==> config.mk <==
export PLATFORM = ihp-sg13g2
export DESIGN_NAME = ex_mem_reg
export DESIGN_NICKNAME = d
export VERILOG_FILES = /design/src/rtl/wisc_pkg.sv /design/src/rtl/flag_reg.sv /design/src/rtl/ex_mem_reg.sv
export SDC_FILE = /design/constraint.sdc
export NUM_CORES = 1
export LEC_CHECK = 0
export ABC_AREA = 1
export BUFFER_PORTS_ARGS = -buffer_cell sg13g2_buf_2
export CAP_MARGIN = 20
export CORE_UTILIZATION = 48
export DETAILED_ROUTE_END_ITERATION = 8
export PLACE_DENSITY = 0.9
export SYNTH_ARGS = -nofsm -noshare
export SYNTH_HDL_FRONTEND = slang
export SYNTH_SLANG_ARGS = --single-unit
==> constraint.sdc <==
create_clock -name clk -period 1 [get_ports clk]
set_input_delay 0.15 -clock clk [delete_from_list [all_inputs] [get_ports clk]]
set_output_delay 0.15 -clock clk [all_outputs]
set_load 0.02 [all_outputs]
==> src/rtl/wisc_pkg.sv <==
// Shared definitions for the WISC core: opcodes, default widths, halt FSM states
// and the opcode-to-flag-class mapping used by the execute/memory boundary.
package wisc_pkg;

    localparam int DW_DEF = 16;
    localparam int RW_DEF = 4;

    localparam logic [3:0] OP_ADD    = 4'h0;
    localparam logic [3:0] OP_SUB    = 4'h1;
    localparam logic [3:0] OP_XOR    = 4'h2;
    localparam logic [3:0] OP_RED    = 4'h3;
    localparam logic [3:0] OP_SLL    = 4'h4;
    localparam logic [3:0] OP_SRA    = 4'h5;
    localparam logic [3:0] OP_ROR    = 4'h6;
    localparam logic [3:0] OP_PADDSB = 4'h7;
    localparam logic [3:0] OP_LW     = 4'h8;
    localparam logic [3:0] OP_SW     = 4'h9;
    localparam logic [3:0] OP_LLB    = 4'hA;
    localparam logic [3:0] OP_LHB    = 4'hB;
    localparam logic [3:0] OP_B      = 4'hC;
    localparam logic [3:0] OP_BR     = 4'hD;
    localparam logic [3:0] OP_PCS    = 4'hE;
    localparam logic [3:0] OP_HLT    = 4'hF;

    typedef enum logic {
        ST_RUN    = 1'b0,
        ST_HALTED = 1'b1
    } halt_state_e;

    // Returns {updates_nzv, updates_z_only}; RED and PADDSB deliberately leave flags alone.
    function automatic logic [1:0] flag_class(input logic [3:0] op);
        logic [1:0] cls;
        cls = 2'b00;
        case (op)
            OP_ADD, OP_SUB:                 cls = 2'b10;
            OP_XOR, OP_SLL, OP_SRA, OP_ROR: cls = 2'b01;
            default:                        cls = 2'b00;
        endcase
        return cls;
    endfunction

endpackage

==> src/rtl/flag_reg.sv <==
// Architectural N/Z/V flag register with an independent load enable per bit.
module flag_reg (
    input  logic clk,
    input  logic rst,
    input  logic en_n,
    input  logic en_z,
    input  logic en_v,
    input  logic n_d,
    input  logic z_d,
    input  logic v_d,
    output logic flag_n,
    output logic flag_z,
    output logic flag_v
);

    always_ff @(posedge clk) begin
        if (rst) begin
            flag_n <= 1'b0;
            flag_z <= 1'b0;
            flag_v <= 1'b0;
        end else begin
            if (en_n) flag_n <= n_d;
            if (en_z) flag_z <= z_d;
            if (en_v) flag_v <= v_d;
        end
    end

endmodule

==> src/rtl/ex_mem_reg.sv <==
// EX/MEM pipeline register of the WISC core: captures ALU results and control,
// owns the flag register, the EX-to-EX forwarding tap and sticky halt tracking.
module ex_mem_reg
    import wisc_pkg::*;
#(
    parameter int DW = DW_DEF,
    parameter int RW = RW_DEF
) (
    input  logic          clk,
    input  logic          rst,
    input  logic          ex_valid,
    input  logic [3:0]    ex_opcode,
    input  logic [DW-1:0] ex_result,
    input  logic          ex_ovfl,
    input  logic [DW-1:0] ex_store_data,
    input  logic [RW-1:0] ex_dst,
    input  logic          ex_wr_en,
    input  logic          stall,
    input  logic          flush,
    output logic          mem_valid,
    output logic [3:0]    mem_opcode,
    output logic [DW-1:0] mem_result,
    output logic [DW-1:0] mem_store_data,
    output logic [RW-1:0] mem_dst,
    output logic          mem_wr_en,
    output logic          mem_rd,
    output logic          mem_wr,
    output logic          flag_n,
    output logic          flag_z,
    output logic          flag_v,
    output logic          fwd_valid,
    output logic [RW-1:0] fwd_dst,
    output logic [DW-1:0] fwd_data,
    output logic          halted
);

    halt_state_e state, state_nxt;
    logic        accept;
    logic [1:0]  cls;
    logic        en_nzv;
    logic        en_z;

    assign halted = (state == ST_HALTED);
    assign accept = ex_valid & ~stall & ~flush & ~halted;

    always_comb begin
        state_nxt = state;
        if (state == ST_RUN && accept && ex_opcode == OP_HLT)
            state_nxt = ST_HALTED;
    end

    always_ff @(posedge clk) begin
        if (rst) state <= ST_RUN;
        else     state <= state_nxt;
    end

    // EX -> MEM stage boundary
    always_ff @(posedge clk) begin
        if (rst) begin
            mem_valid      <= 1'b0;
            mem_opcode     <= 4'h0;
            mem_result     <= '0;
            mem_store_data <= '0;
            mem_dst        <= '0;
            mem_wr_en      <= 1'b0;
            mem_rd         <= 1'b0;
            mem_wr         <= 1'b0;
        end else if (halted || flush) begin
            // Bubble: control cleared, data fields keep their last values.
            mem_valid <= 1'b0;
            mem_wr_en <= 1'b0;
            mem_rd    <= 1'b0;
            mem_wr    <= 1'b0;
        end else if (!stall) begin
            mem_valid      <= ex_valid;
            mem_opcode     <= ex_opcode;
            mem_result     <= ex_result;
            mem_store_data <= ex_store_data;
            mem_dst        <= ex_dst;
            mem_wr_en      <= ex_valid & ex_wr_en;
            mem_rd         <= ex_valid & (ex_opcode == OP_LW);
            mem_wr         <= ex_valid & (ex_opcode == OP_SW);
        end
    end

    assign cls    = flag_class(ex_opcode);
    assign en_nzv = accept & cls[1];
    assign en_z   = accept & (cls[1] | cls[0]);

    flag_reg u_flags (
        .clk    (clk),
        .rst    (rst),
        .en_n   (en_nzv),
        .en_z   (en_z),
        .en_v   (en_nzv),
        .n_d    (ex_result[DW-1]),
        .z_d    (ex_result == '0),
        .v_d    (ex_ovfl),
        .flag_n (flag_n),
        .flag_z (flag_z),
        .flag_v (flag_v)
    );

    // Register 0 is hardwired, so a write to it must never be bypassed.
    assign fwd_valid = mem_valid & mem_wr_en & (mem_dst != '0);
    assign fwd_dst   = mem_dst;
    assign fwd_data  = mem_result;

endmodule

==> results_dict.tcl, run 1 <==
set metrics [dict create \
    status "finished, final reports clean" \
    synth.avg_cell_area_um2 15.8 \
    worstSetupPathType "flip-flop to flip-flop" \
    cts.sinks 48 \
    placed_cells 420 \
    finish.utilization_pct 68.1 \
    final_cell_count_no_fill 435 \
    synth-compound-area-share_pct 18.8 \
    die_y_um 128 \
    critPathBufInv 3 \
    netlist_instances 261 \
    slowest_delay_ps 190 \
    synth_comb_area_leader "compound AO/OA/AOI/OAI gates" \
    antenna_cells 0 \
    netlist_top_cells_area "dfrbpq_1 (57%), a21oi_1 (9.5%), o21ai_1 (9.0%)" \
    holdCritPathClass "input pin to flip-flop" \
    drtIter0Drc 100 \
    design_area_mm2 0.00570 \
    drv_cap 0 \
    drive_above_1_share_pct 34.7 \
    cts.path.max_buffers 2 \
    track_usage_pct 8.07 \
    synth_top_area_share_pct 57.1 \
    portBuffers 115 \
    p_seq_share_pct 68.9 \
    tap-cell-count 0 \
    dr.pass1.iters 4 \
    p_per_area_mw_per_mm2 705 \
    drc 0 \
    worst_path_most_repeated_cell "nor2_2" \
    fp.dieArea_mm2 0.0163 \
    grt_max_degree 9 \
    internal_power_uw 3270 \
    synth.distinct_cells 20 \
    ys_seq_area_share_pct 57.1 \
    area_delta_synth_final_pct 38.3 \
    die_w_um 128 \
    drv_slew 0 \
    h-tree-depth 3 \
    power.switching_uw 746 \
    drv_fanout 0 \
    numCtsBuffers 9 \
    gr-total-overflow 0 \
    crit_chain "nor2_2 > inv_2 > nor2_2 > buf_8 > buf_2 > o21ai_1 > a21oi_1" \
    holdBufCountCts 0 \
    ant_nets 0 \
    rsz0062_at_grt "true" \
    cts_tree "built" \
    rows 24 \
    pwr-share-comb_pct 12.8 \
    synth_xor_area_share_pct 0 \
    clock_latency_ps 230 \
    yosys_warnings 1 \
    yosys.area_share.simple_pct 9.34 \
    p_sw_share_pct 18.6 \
    start_kind "flip-flop" \
    critPathMaxFanout 7 \
    fmax_mhz 1070 \
    whs_ps 46.9 \
    gp_congestion 0.543 \
    end_kind "flip-flop" \
    synth_mux_area_share_pct 0 \
    leakagePower_uw 0.200 \
    place_hpwl_mm 7.94 \
    placed_cell_area_mm2 0.00546 \
    worstPathRequired_ps 1100 \
    antenna_found_initial 0 \
    start_util_pct 49.3 \
    slew_headroom_pct 93.1 \
    crit_arrival_ps 1040 \
    ir_drop_mv 9.61 \
    grt_pass1_wl_mm 14.1 \
    routedWlPerCell_um 22.0 \
    ys_ff_latch 48 \
    vias 2159 \
    finClkSkew_ps 3.32 \
    io_pins 116 \
    worst_slew_pin_slew_ps 172 \
    clkPwrFrac_pct 18.2 \
    wl_mm 9.58 \
    root_buffer "buf_4" \
    vias_per_cell 4.96 \
    fin_crit_ps 937 \
    synth_area_leader_cell "dfrbpq_1" \
    netlist_area_mm2 0.00412 \
    period_share_pct 93.7 \
    cp_slowest_cell "dfrbpq_2" \
    clk_pin_slew_worst_paths_ps 50 \
    core_mm2 0.00836 \
    grt_pass1_vias 2142 \
    setup_viol 0 \
    final_hold_viol_count 0 \
    critPathTopFamily "buffers and inverters" \
    nets 484 \
]
## logic make-up after synthesis
logic type,Yosys count
compound gates,85
other cells,1
simple gates,47
flops,48
buf+inv,80
## state kept, by name, summed over array words and instances, names as in the netlist
name	cells
fwd_data	16
fwd_dst	4
halted	1
mem_opcode	4
mem_rd	1
mem_store_data	16
mem_valid	1
mem_wr	1
mem_wr_en	1
u_flags.flag_n	1
u_flags.flag_v	1
u_flags.flag_z	1
## through the flow
stage	setup TNS (ps)	power (uW)	setup slack, ps
6_report	0	4020	62.9
5_1_grt	-25.6	4160	-11.0
4_1_cts	0	4020	1.31
3_5_place_dp	-517	3300	-90.7
3_3_place_gp	0	3280	64.5
2_1_floorplan	0	3070	193
## power by group through the flow
stage          registers (uW)  clock network [uW]  logic [uW]
5_1_grt                  2770                 820         563
3_3_place_gp             2790                   0         484
4_1_cts                  2770                 749         506
3_5_place_dp             2800                   0         498
6_report                 2770                 732         515
2_1_floorplan            2850                   0         220
## layout make-up
type | count | area [um^2]
Fill cell | 436 | 2670
Inverter | 48 | 272
Multi-Input combinational cell | 132 | 1160
Timing Repair Buffer | 150 | 1430
Clock buffer | 9 | 131
Sequential cell | 48 | 2360
Tie cell | 48 | 348
## path summary, 6_finish.rpt
kind	start	to	slack, ps	cells after the start
worst min register to register	mem_opcode[3]	mem_opcode[3]	300	2
worst max register to register	halted	mem_store_data[11]	60	7
worst min-delay path	rst	halted	50	2
worst max-delay path	halted	mem_store_data[11]	60	7
## routing by layer
| layer | GRT usage [%] | wire length (um) | vias up | part of all wire [%] |
|---|---|---|---|---|
| Metal5 | 0 | 0 | - | 0 |
| Metal4 | 0 | 246 | 0 | 2.6 |
| Metal3 | 12.1 | 4200 | 48 | 44 |
| Metal2 | 21.2 | 5140 | 955 | 54 |
| Metal1 | - | - | 1156 | - |
## what timing repair did
item | in CTS | in global routing
setup buffers | 2 | 5
cloned | 0 | 0
gates resized for setup | 4 | 12
pin swaps | 1 | 4
endpoints found under the setup margin | 6 | 28
## cell usage after synthesis (all sizes together)
cell / count
a21oi: 43
a22oi: 1
and3: 1
buf: 32
dfrbpq: 48
inv: 48
nand2: 15
nand2b: 1
nand3: 2
nand4: 3
nor2: 21
nor2b: 3
nor3: 1
o21ai: 41
tiehi: 1
## cells in the final DEF, fill, tap and decap left out
cell type,netlist,final
a22oi_1,1,1
nor2_1,18,18
buf_2,3,119
inv_1,45,42
o21ai_1,41,41
nor2b_1,2,2
nand4_1,3,3
nand2b_1,1,1
nor3_1,1,1
dfrbpq_2,0,5
and3_1,1,1
a21oi_1,43,43
nand3_1,2,2
nor2_2,3,3
buf_4,0,10
inv_2,3,6
buf_1,23,23
tiehi,1,48
dfrbpq_1,48,43
buf_8,6,7
nand2_1,15,15
nor2b_2,1,1
(Power assumes the default switching activity.)
==> run 2, diff against run 1 <==
- CORE_ASPECT_RATIO: not set -> 2
==> run 2 against run 1 <==
  * Register-to-register slack about the same
  * Worst setup slack barely moved
  * Clock skew rose by 0.93 ps
  * Combinational power about the same
  * Via count fell by 2.0%
  * Critical path depth did not move
  * Core utilization decreased by 0.15 points
  * Critical path type unchanged
  * Largest power group unchanged
==> results_dict.tcl, run 2 (same netlist as run 1, synthesis figures left out) <==
set metrics [dict create \
    status "finished, final reports clean" \
    end_kind "flip-flop" \
    rr_worst_depth 7 \
    rows 34 \
    drtIter0Drc 187 \
    ff2ff_setup_slack_ps 60 \
    fin_crit_ps 937 \
    pwr-share-comb_pct 12.8 \
    clk_pin_slew_worst_paths_ps 50 \
    dr.pass1.iters 4 \
    leakagePower_uw 0.198 \
    antenna_found_initial 0 \
    place_hpwl_mm 8.45 \
    io_pins 116 \
    final_cell_count_no_fill 429 \
    fp.dieArea_mm2 0.0167 \
    portBuffers 115 \
    drc 0 \
    start_kind "flip-flop" \
    wl_mm 9.84 \
    min_to "halted" \
    nets 478 \
    crit_arrival_ps 1050 \
    cts.sinks 48 \
    critPathMaxFanout 8 \
    ir_drop_mv 5.44 \
    rsz0062_at_grt "true" \
    drv_fanout 0 \
    r2r-start "halted" \
    start_util_pct 49.5 \
    grt_pass1_wl_mm 14.9 \
    p_per_area_mw_per_mm2 708 \
    antenna_cells 0 \
    p_seq_share_pct 69.1 \
    drv_slew 0 \
    drv_cap 0 \
    crit_start "halted" \
    timing.rr.end "fwd_data[10]" \
    ant_nets 0 \
    final_hold_viol_count 0 \
    layout_common_cells "buf_2 (120), tiehi (48), dfrbpq_1 (45)" \
    worstSetupPathType "flip-flop to flip-flop" \
    gp_congestion 0.513 \
    setup_viol 0 \
    die_y_um 166 \
    holdCritPathClass "input pin to flip-flop" \
    slew_headroom_pct 93.4 \
    clkPwrFrac_pct 18.1 \
    p_sw_share_pct 18.5 \
    tap-cell-count 0 \
    tns_ps 0 \
    grt_pass1_vias 2115 \
    clock_latency_ps 230 \
    h-tree-depth 3 \
    mostFrequentLayoutCell "buf_2" \
    core_mm2 0.00833 \
    min_from "rst" \
    power.switching_uw 741 \
    track_usage_pct 8.47 \
    internal_power_uw 3270 \
    root_buffer "buf_4" \
    fmax_mhz 1070 \
    gr-total-overflow 0 \
    grt_max_degree 9 \
    routedWlPerCell_um 22.9 \
    finClkSkew_ps 4.25 \
    placed_cells 417 \
    period_share_pct 93.7 \
    vias 2116 \
    area_delta_synth_final_pct 37.4 \
    whs_ps 59.7 \
    worst_slew_pin_slew_ps 166 \
    cts.path.max_buffers 2 \
    worstPathRequired_ps 1110 \
    drive_above_1_share_pct 35.0 \
    holdPathStages 2 \
    die_w_um 101 \
    cts_tree "built" \
    vias_per_cell 4.93 \
    finish.utilization_pct 68.0 \
    numCtsBuffers 9 \
]
-- run 2: critical path, stage by stage (launching register included) --
cell,delay [ps]
dfrbpq_2,200
nor2_2,60
inv_1,40
nor2_2,130
buf_8,130
buf_4,110
o21ai_1,70
a21oi_1,70
-- run 2: power groups by stage --
stage / clock, uW / combinational, uW / sequential (uW)
2_1_floorplan: 0 / 220 / 2850
3_3_place_gp: 0 / 475 / 2790
3_5_place_dp: 0 / 489 / 2800
4_1_cts: 750 / 491 / 2770
5_1_grt: 816 / 562 / 2780
6_report: 725 / 514 / 2770
-- run 2: timing repair --
item	CTS	global route
cloned	0	0
resized for setup	1	20
setup endpoints to repair	2	31
hold buffers	0	0
setup buffers	0	3
pin swaps	0	4
-- run 2: area by class of cell --
class / count / area [um^2]
flip-flops and latches: 48 / 2360
repair buffers: 144 / 1400
multi-input cells: 132 / 1160
tie cells: 48 / 348
inverters: 48 / 269
fillers: 433 / 2670
clock buffers: 9 / 131
-- run 2: worst max-delay path by stage --
stage	slack (ps)	depth (start not counted)	endpoint
after global placement	50	8	mem_store_data[2]
after global routing	-10	7	fwd_data[6]
after CTS	10	7	mem_store_data[4]
final	60	7	fwd_data[10]
after floorplan	190	7	fwd_data[0]
after detailed placement	-20	8	mem_store_data[4]
-- run 2: layer usage --
layer,vias to the layer above,track usage [%],wire length (um)
Metal2,908,25.4,6290
Metal1,1145,-,-
Metal4,4,0.522,473
Metal5,-,0,2
Metal3,59,9.35,3070
-- run 2: stage by stage --
stage	setup slack, ps	power (uW)	cell area [um^2]
after floorplan	193	3070	4460
after global placement	49.4	3270	5400
after detailed placement	-17.0	3290	5400
after CTS	12.9	4010	5530
after global routing	-11.8	4150	5660
final	63.0	4010	5660
==> run 3, diff against run 2 <==
- CORE_UTILIZATION: 48 -> 43
- PLACE_DENSITY: 0.9 -> 0.85
- clock period: 1 -> 0.8 ns (I/O delays scaled with it)
==> run 3 against run 2 <==
  * The run now ends with setup timing unresolved
  * Combinational power up 53%
  * Flip-flop and latch count did not move
  * Clock-buffer cell count up 7
  * Global-route usage shrank 0.28 points
  * Clock power increased by 45%
  * Total power grew 32%
  * First-iteration DRC count fell by 39%
  * Via count rose by 3.6%
  * Register-to-register slack worse by 200 ps
  * Critical endpoint is now mem_opcode[2]
  * Largest cell class unchanged
  * Highest routed layer is now Metal4
==> results_dict.tcl, run 3 (same netlist as run 1, synthesis figures left out) <==
set metrics [dict create \
    drive_above_1_share_pct 38.9 \
    gp_congestion 0.537 \
    track_usage_pct 8.20 \
    final_cell_count_no_fill 458 \
    cts.sinks 48 \
    min_from "ex_store_data[2]" \
    fin_crit_ps 939 \
    end_kind "flip-flop" \
    tns_ps -3470 \
    clk_pin_slew_worst_paths_ps 50 \
    violations "setup timing" \
    wl_metal4_um 553 \
    dr.pass1.iters 4 \
    start_kind "flip-flop" \
    placed_cells 425 \
    status "complete, but fails checks" \
    holdCritPathClass "input pin to flip-flop" \
    tap-cell-count 0 \
    preCtsSetupSlack_ps -96.5 \
    clock_latency_ps 230 \
    mostFrequentLayoutCell "buf_2" \
    slew_headroom_pct 93.3 \
    grt_max_degree 9 \
    drv_cap 0 \
    root_buffer "buf_4" \
    die_w_um 104 \
    pwr-share-comb_pct 14.8 \
    setup_slack_ps -139 \
    leakagePower_uw 0.243 \
    cts_tree "built" \
    timing.rr.end "mem_opcode[2]" \
    die_y_um 173 \
    final_hold_viol_count 0 \
    layout_common_cells "buf_2 (123), tiehi (48), dfrbpq_1 (44)" \
    wl_metal2_mm 6.26 \
    ant_nets 0 \
    worstPathRequired_ps 900 \
    worstSetupPathType "flip-flop to flip-flop" \
    ff2ff_setup_slack_ps -140 \
    cts.path.max_buffers 2 \
    holdPathStages 3 \
    worst_slew_pin_slew_ps 167 \
    finClkSkew_ps 2.86 \
    antenna_cells 0 \
    critPathMaxFanout 4 \
    drc 0 \
    start_util_pct 44.1 \
    drv_fanout 0 \
    portBuffers 115 \
    h-tree-depth 3 \
    grt_pass1_wl_mm 15.6 \
    grt_pass1_vias 2180 \
    antenna_found_initial 0 \
    finish.utilization_pct 67.4 \
    routed-wl-metal3_mm 3.39 \
    nets 500 \
    p_sw_share_pct 18.9 \
    crit_arrival_ps 1040 \
    core_mm2 0.00934 \
    numCtsBuffers 9 \
    rr_worst_depth 8 \
    fp.dieArea_mm2 0.0181 \
    io_pins 116 \
    r2r-start "halted" \
    area_delta_synth_final_pct 52.9 \
    drtIter0Drc 115 \
    place_hpwl_mm 8.16 \
    gr-total-overflow 0 \
    rows 36 \
    min_to "mem_store_data[2]" \
    ir_drop_mv 14.2 \
    rsz0062_at_grt "true" \
    wl_mm 10.2 \
    power.switching_uw 1000 \
    p_per_area_mw_per_mm2 840 \
    vias 2192 \
    internal_power_uw 4290 \
    p_seq_share_pct 65.3 \
    setup_viol 44 \
    period_share_pct 117 \
    clkPwrFrac_pct 19.9 \
    routedWlPerCell_um 22.3 \
    fmax_mhz 1070 \
    vias_per_cell 4.79 \
    drv_slew 0 \
]
[run 3: timing repair]
action                     CTS  global route
hold endpoints to repair     1             0
setup endpoints to repair   42            50
hold buffers                 1             0
pin swaps                    7             5
resized for setup           42            15
cloned                       0             0
setup buffers               14             5
[run 3: through the flow]
step                hold slack (ps)  area [um^2]  total power [uW]
floorplan                       173         4460              3830
global placement                252         5510              4110
detailed placement              252         5510              4130
CTS                            29.0         6220              5310
global route                   14.6         6300              5510
finish                         46.8         6300              5290
[run 3: worst max-delay path by stage]
stage,startpoint,end,slack [ps],depth (start not counted)
3_5_place_dp,flush,fwd_data[2],-100,8
5_1_grt,halted,mem_opcode[2],-190,8
2_1_floorplan,halted,fwd_data[0],20,7
3_3_place_gp,flush,fwd_data[11],-40,8
6_report,halted,mem_opcode[2],-140,8
4_1_cts,fwd_dst[2],fwd_valid,-130,4
[run 3: power groups by stage]
stage	clock, uW	sequential (uW)	combinational, uW
2_1_floorplan	0	3560	275
3_3_place_gp	0	3490	615
3_5_place_dp	0	3500	630
4_1_cts	1100	3450	758
5_1_grt	1200	3460	846
6_report	1050	3460	784
[run 3: metal layers]
metal | up-vias | part of all wire, % | track usage [%]
Metal3 | 53 | 33 | 9.27
Metal2 | 944 | 61 | 25.4
Metal4 | 0 | 5.4 | 0
Metal5 | - | 0 | 0
Metal1 | 1195 | - | -
[run 3: area by class of cell]
class | instances | area, um^2
flip-flops and latches | 48 | 2360
repair buffers | 166 | 1930
tie cells | 48 | 348
clock buffers | 16 | 181
inverters | 48 | 287
multi-input cells | 132 | 1190
fillers | 457 | 3040
[run 3: critical path, cell delays in order (launching register included)]
cell and delay, ps:
dfrbpq_2 190, nor2_2 70, inv_2 40, nor2_2 90
buf_2 110, buf_8 80, buf_8 70, o21ai_1 60
a21oi_1 100
